File: src/rtl/ps2_pkg.sv
`default_nettype none
// ============================================================================
//  Module   : ps2_pkg
//  Brief    : Shared constants for the PS/2 read sequencer and scan-code parser
//  Revision : 1.0  initial release
// ============================================================================
package ps2_pkg;

    localparam logic [7:0] PS2_PFX_EXT = 8'hE0;
    localparam logic [7:0] PS2_PFX_BRK = 8'hF0;

    localparam logic [1:0] RD_IDLE     = 2'd0;
    localparam logic [1:0] RD_ACK      = 2'd1;
    localparam logic [1:0] RD_SETTLE   = 2'd2;

    localparam logic [1:0] PS_NORM     = 2'd0;
    localparam logic [1:0] PS_EXT      = 2'd1;
    localparam logic [1:0] PS_BRK      = 2'd2;
    localparam logic [1:0] PS_EXTBRK   = 2'd3;

endpackage
`default_nettype wire

File: src/rtl/ps2_fifo_rd.sv
`default_nettype none
// ============================================================================
//  Module   : ps2_fifo_rd
//  Brief    : Pops one byte from the keyboard FIFO per IDLE->ACK->SETTLE pass
//  Revision : 1.0  initial release
// ============================================================================
module ps2_fifo_rd (
    input  logic       clk,
    input  logic       clrn,
    input  logic       ready,
    input  logic [7:0] data,
    output logic       nextdata_n,
    output logic [7:0] byte_r,
    output logic       byte_stb
);
    import ps2_pkg::*;

    logic [1:0] r_state;
    logic [1:0] w_state_nxt;
    logic       w_capture;
    logic       r_nextdata_n;
    logic [7:0] r_byte;
    logic       r_byte_stb;

    always_ff @(posedge clk or negedge clrn) begin
        if (!clrn) r_state <= RD_IDLE;
        else       r_state <= w_state_nxt;
    end

    always_comb begin
        w_state_nxt = r_state;
        case (r_state)
            RD_IDLE:   if (ready) w_state_nxt = RD_ACK;
            RD_ACK:    w_state_nxt = RD_SETTLE;
            RD_SETTLE: w_state_nxt = RD_IDLE;
            default:   w_state_nxt = RD_IDLE;
        endcase
    end

    always_comb begin
        w_capture = (r_state == RD_IDLE) && ready;
    end

    // Strobe spans exactly the ACK cycle, so the parser advances on the edge leaving ACK.
    always_ff @(posedge clk or negedge clrn) begin
        if (!clrn) begin
            r_nextdata_n <= 1'b1;
            r_byte_stb   <= 1'b0;
            r_byte       <= 8'h00;
        end else begin
            r_nextdata_n <= ~w_capture;
            r_byte_stb   <= w_capture;
            if (w_capture) r_byte <= data;
        end
    end

    assign nextdata_n = r_nextdata_n;
    assign byte_r     = r_byte;
    assign byte_stb   = r_byte_stb;

endmodule
`default_nettype wire

File: src/rtl/ps2_key_ctrl.sv
`default_nettype none
// ============================================================================
//  Module   : ps2_key_ctrl
//  Brief    : Drains the PS/2 scan FIFO and parses set-2 make/break/E0 events
//  Revision : 1.0  initial release
// ============================================================================
module ps2_key_ctrl #(
    parameter int CNT_W = 8
) (
    input  logic             clk,
    input  logic             clrn,
    input  logic             ready,
    input  logic [7:0]       data,
    input  logic             overflow,
    input  logic             clr_err,
    output logic             nextdata_n,
    output logic [7:0]       key_code,
    output logic             key_ext,
    output logic             key_down,
    output logic             key_valid,
    output logic             key_repeat,
    output logic [CNT_W-1:0] press_cnt,
    output logic             err
);
    import ps2_pkg::*;

    logic [7:0]       w_byte;
    logic             w_byte_stb;
    logic [1:0]       r_ps;
    logic [1:0]       w_ps_nxt;
    logic             w_is_pfx;
    logic             w_make;
    logic             w_brk;
    logic             w_ext;
    logic             w_repeat;
    logic [7:0]       r_key_code;
    logic             r_key_ext;
    logic             r_key_down;
    logic             r_key_valid;
    logic             r_key_repeat;
    logic [CNT_W-1:0] r_press_cnt;
    logic             r_err;

    ps2_fifo_rd u_fifo_rd (
        .clk        (clk),
        .clrn       (clrn),
        .ready      (ready),
        .data       (data),
        .nextdata_n (nextdata_n),
        .byte_r     (w_byte),
        .byte_stb   (w_byte_stb)
    );

    always_ff @(posedge clk or negedge clrn) begin
        if (!clrn) r_ps <= PS_NORM;
        else       r_ps <= w_ps_nxt;
    end

    always_comb begin
        w_ps_nxt = r_ps;
        if (w_byte_stb) begin
            case (r_ps)
                PS_NORM:   if (w_byte == PS2_PFX_EXT)      w_ps_nxt = PS_EXT;
                           else if (w_byte == PS2_PFX_BRK) w_ps_nxt = PS_BRK;
                PS_EXT:    if (w_byte == PS2_PFX_BRK)      w_ps_nxt = PS_EXTBRK;
                           else if (w_byte != PS2_PFX_EXT) w_ps_nxt = PS_NORM;
                default:   if (!w_is_pfx)                  w_ps_nxt = PS_NORM;
            endcase
        end
    end

    // Prefix bytes inside a break sequence are swallowed; only a code byte closes it.
    always_comb begin
        w_is_pfx = (w_byte == PS2_PFX_EXT) || (w_byte == PS2_PFX_BRK);
        w_make   = 1'b0;
        w_brk    = 1'b0;
        w_ext    = (r_ps == PS_EXT) || (r_ps == PS_EXTBRK);
        case (r_ps)
            PS_NORM, PS_EXT: w_make = w_byte_stb && !w_is_pfx;
            default:         w_brk  = w_byte_stb && !w_is_pfx;
        endcase
        w_repeat = w_make && r_key_down && (r_key_code == w_byte) && (r_key_ext == w_ext);
    end

    always_ff @(posedge clk or negedge clrn) begin
        if (!clrn) begin
            r_key_code   <= 8'h00;
            r_key_ext    <= 1'b0;
            r_key_down   <= 1'b0;
            r_key_valid  <= 1'b0;
            r_key_repeat <= 1'b0;
            r_press_cnt  <= '0;
            r_err        <= 1'b0;
        end else begin
            r_key_valid  <= w_make || w_brk;
            r_key_repeat <= w_repeat;
            if (w_make || w_brk) begin
                r_key_code <= w_byte;
                r_key_ext  <= w_ext;
                r_key_down <= w_make;
            end
            if (w_make && !w_repeat)
                r_press_cnt <= r_press_cnt + {{(CNT_W-1){1'b0}}, 1'b1};
            if (overflow)     r_err <= 1'b1;
            else if (clr_err) r_err <= 1'b0;
        end
    end

    assign key_code   = r_key_code;
    assign key_ext    = r_key_ext;
    assign key_down   = r_key_down;
    assign key_valid  = r_key_valid;
    assign key_repeat = r_key_repeat;
    assign press_cnt  = r_press_cnt;
    assign err        = r_err;

endmodule
`default_nettype wire

File: config.mk
export PLATFORM = asap7
export DESIGN_NAME = ps2_key_ctrl
export DESIGN_NICKNAME = d
export VERILOG_FILES = /design/src/rtl/ps2_pkg.sv /design/src/rtl/ps2_fifo_rd.sv /design/src/rtl/ps2_key_ctrl.sv
export SDC_FILE = /design/constraint.sdc
export NUM_CORES = 1
export LEC_CHECK = 0
export ABC_AREA = 1
export BUFFER_PORTS_ARGS = -buffer_cell BUFx2_ASAP7_75t_R
export CAP_MARGIN = 10
export CORE_MARGIN = 2
export CORE_UTILIZATION = 57
export CORNER = TC
export DETAILED_ROUTE_END_ITERATION = 8
export PLACE_DENSITY_LB_ADDON = 0.25
export SKIP_LAST_GASP = 1
export SLEW_MARGIN = 20
export SYNTH_ARGS = -nofsm -noshare
export SYNTH_HDL_FRONTEND = slang
export SYNTH_SLANG_ARGS = --single-unit
export TNS_END_PERCENT = 1
File: constraint.sdc
# times in ps, capacitances in fF
create_clock -name clk -period 380 [get_ports clk]
set_input_delay 95 -clock clk [delete_from_list [all_inputs] [get_ports clk]]
set_output_delay 95 -clock clk [all_outputs]
set_load 0.5 [all_outputs]
==> reports/metrics.csv <==
metric,value,unit
grt_pass1_wl,826,um
syn-instance-count,205,
cts_buffers,5,
pwr_density_cell,11670,nW/um^2
setup_tns,0,ps
num_io_pins,35,
slew_headroom,52.87,%
synth_area_leaders,"DFFASRHQNx1, OAI21x1, NOR2x1",
final_nets,291,
drv_slew,0,
final_antenna_net_count,0,
status,"finished, final reports clean",
vias,1840,
grt_overflow,0,
synth_area,29.20,sq um
finClkSkew,4.916,ps
period_share,74.87,%
fin_util,73.92,%
grt_usage,5.171,%
cts_resized,0,
viasPerCell,5.593,
ys_ff_latch,35,
critical_path_buf_inv_count,2,
clockBufferDepth,2,
critical-path-max-stage-delay,82,ps
core-area,47.75,sq um
min_period,284.5,ps
max_freq,3.515,GHz
hold_viol,0,
startpoint_type,flip-flop,
worst_slew_pin_slew,150.8,ps
routedWlPerCell,1.505,um
peakVddDrop,2.368,mV
die_height,11.16,um
antenna_cells,0,
cts_setup_buffers,0,
fin_ws,95.50,ps
portBuffers,34,
die_x,11.16,um
place_ws,98.05,ps
cts_hold_buffers,0,
setup_viol,0,
start_util,61.16,%
cp_max_fo,4,
htree_levels,2,
rsz0062_at_grt,false,
grt_max_degree,19,
cts_tree,done,
cts_root_buf,BUFx2,
clock-sinks,35,
hpwl,407,um
finalWeightedCongestion,0.5458,
cp.arrival,190,ps
yosys_warnings,1,
insertion_delay,52,ps
grt_pass1_vias,1798,
ys_seq_area_share,45.43,%
first_pass_iters,3,
synth_top_area_share,45.43,%
area_growth,20.87,%
power_leakage,22.07,nW
cap_violations,0,
dieArea,124.5,sq um
crit_path_end_kind,output port,
fp-row-count,25,
drt_iter0_drc,22,
dpl.cell_count,321,
timing.hold.ws,46.02,ps
worstSetupPathType,reg -> out,
yosysTopAreaCell,DFFASRHQNx1,
ys_types,23,
post-route-drc-count,0,
hold_path_class,in -> async,
crit_family,flip-flops,
instances_no_fill,329,
required,285,ps
drive_gt1_share,24.01,%
cp_slowest_cell,DFFASRHQNx1,
path_clk_slew,32,ps
syn_avg_cell_area,0.1425,sq um
wirelength,495,um
cp_cell_sequence,INVx1 > BUFx2,
-- per-stage QoR --
stage / area [sq um] / total power [mW]
floorplan: 30.69 / 0.3106
global placement: 34.51 / 0.3466
detailed placement: 34.51 / 0.3492
CTS: 35.30 / 0.4156
global route: 35.30 / 0.4294
finish: 35.30 / 0.4119
-- flip-flops by register name, indices dropped and copies added (netlist names) --
signal                cells
key_code                  8
u_fifo_rd.nextdata_n      1
key_repeat                1
err                       1
u_fifo_rd.byte_r          8
key_ext                   1
key_valid                 1
r_ps                      2
key_down                  1
u_fifo_rd.byte_stb        1
u_fifo_rd.r_state         2
press_cnt                 8
-- cells in the mapped netlist (all sizes together) --
master	count
AND2	4
AND3	4
AND4	2
AO21	19
AOI21	2
AOI22	4
BUF	4
DFFASRHQN	35
INV	42
NAND2	16
NAND3	5
NOR2	27
NOR3	5
OA21	1
OAI21	21
TIEHI	1
XNOR2	5
XOR2	8
-- layout make-up --
| class | instances | area [sq um] |
|---|---|---|
| Clock buffer | 8 | 0.7873 |
| Fill cell | 245 | 12.45 |
| Inverter | 42 | 1.895 |
| Multi-Input combinational cell | 123 | 13.71 |
| Sequential cell | 35 | 13.27 |
| Tap cell | 50 | 1.458 |
| Tie cell | 35 | 1.531 |
| Timing Repair Buffer | 36 | 2.654 |
-- final timing paths --
check                                        to            startpoint  slack, ps  cells past startpoint
max                                 key_code[3]           key_code[3]         95                      2
min                                     r_ps[0]                  clrn         46                      1
max reg2reg                        press_cnt[0]   u_fifo_rd.byte_r[1]         98                      8
min reg2reg                u_fifo_rd.r_state[1]  u_fifo_rd.r_state[0]         62                      1
max in group asynchronous   u_fifo_rd.byte_r[5]                  clrn        255                      2
min in group clk                            err              overflow         56                      2
-- where the power goes --
part	total, mW	switching [mW]	internal (mW)
Clock	0.0677	0.0342	0.0334
Sequential	0.160	0.0358	0.124
Combinational	0.184	0.0989	0.0856
-- cell usage in the layout, fill, tap and decap left out, types with 5 or more instances in the layout --
cell	count
BUFx2	40
INVx1	38
DFFASRHQNx1	35
TIEHIx1	35
NOR2x1	27
OAI21x1	21
AO21x1	19
NAND2x1	16
XOR2x2	7
XNOR2x2	5
NAND3x1	5
-- metal layers --
layer	track usage, %	wire length, um	vias to the layer above
M7	0	0	-
M6	0	0	0
M5	1.799	20	0
M4	2.756	45	25
M3	10.63	251	83
M2	9.977	176	987
M1	-	-	745
-- cells by family after synthesis --
logic type             after synthesis  share of synthesized area (%)
AO/OA/AOI/OAI                       47                          17.22
buffers and inverters               46                          7.489
AND/OR/NAND/NOR                     63                          22.52
flip-flops                          35                          45.43
other                                1                         0.1498
XOR/XNOR                            13                          7.189
No activity file was read; power rests on OpenSTA's default activity.
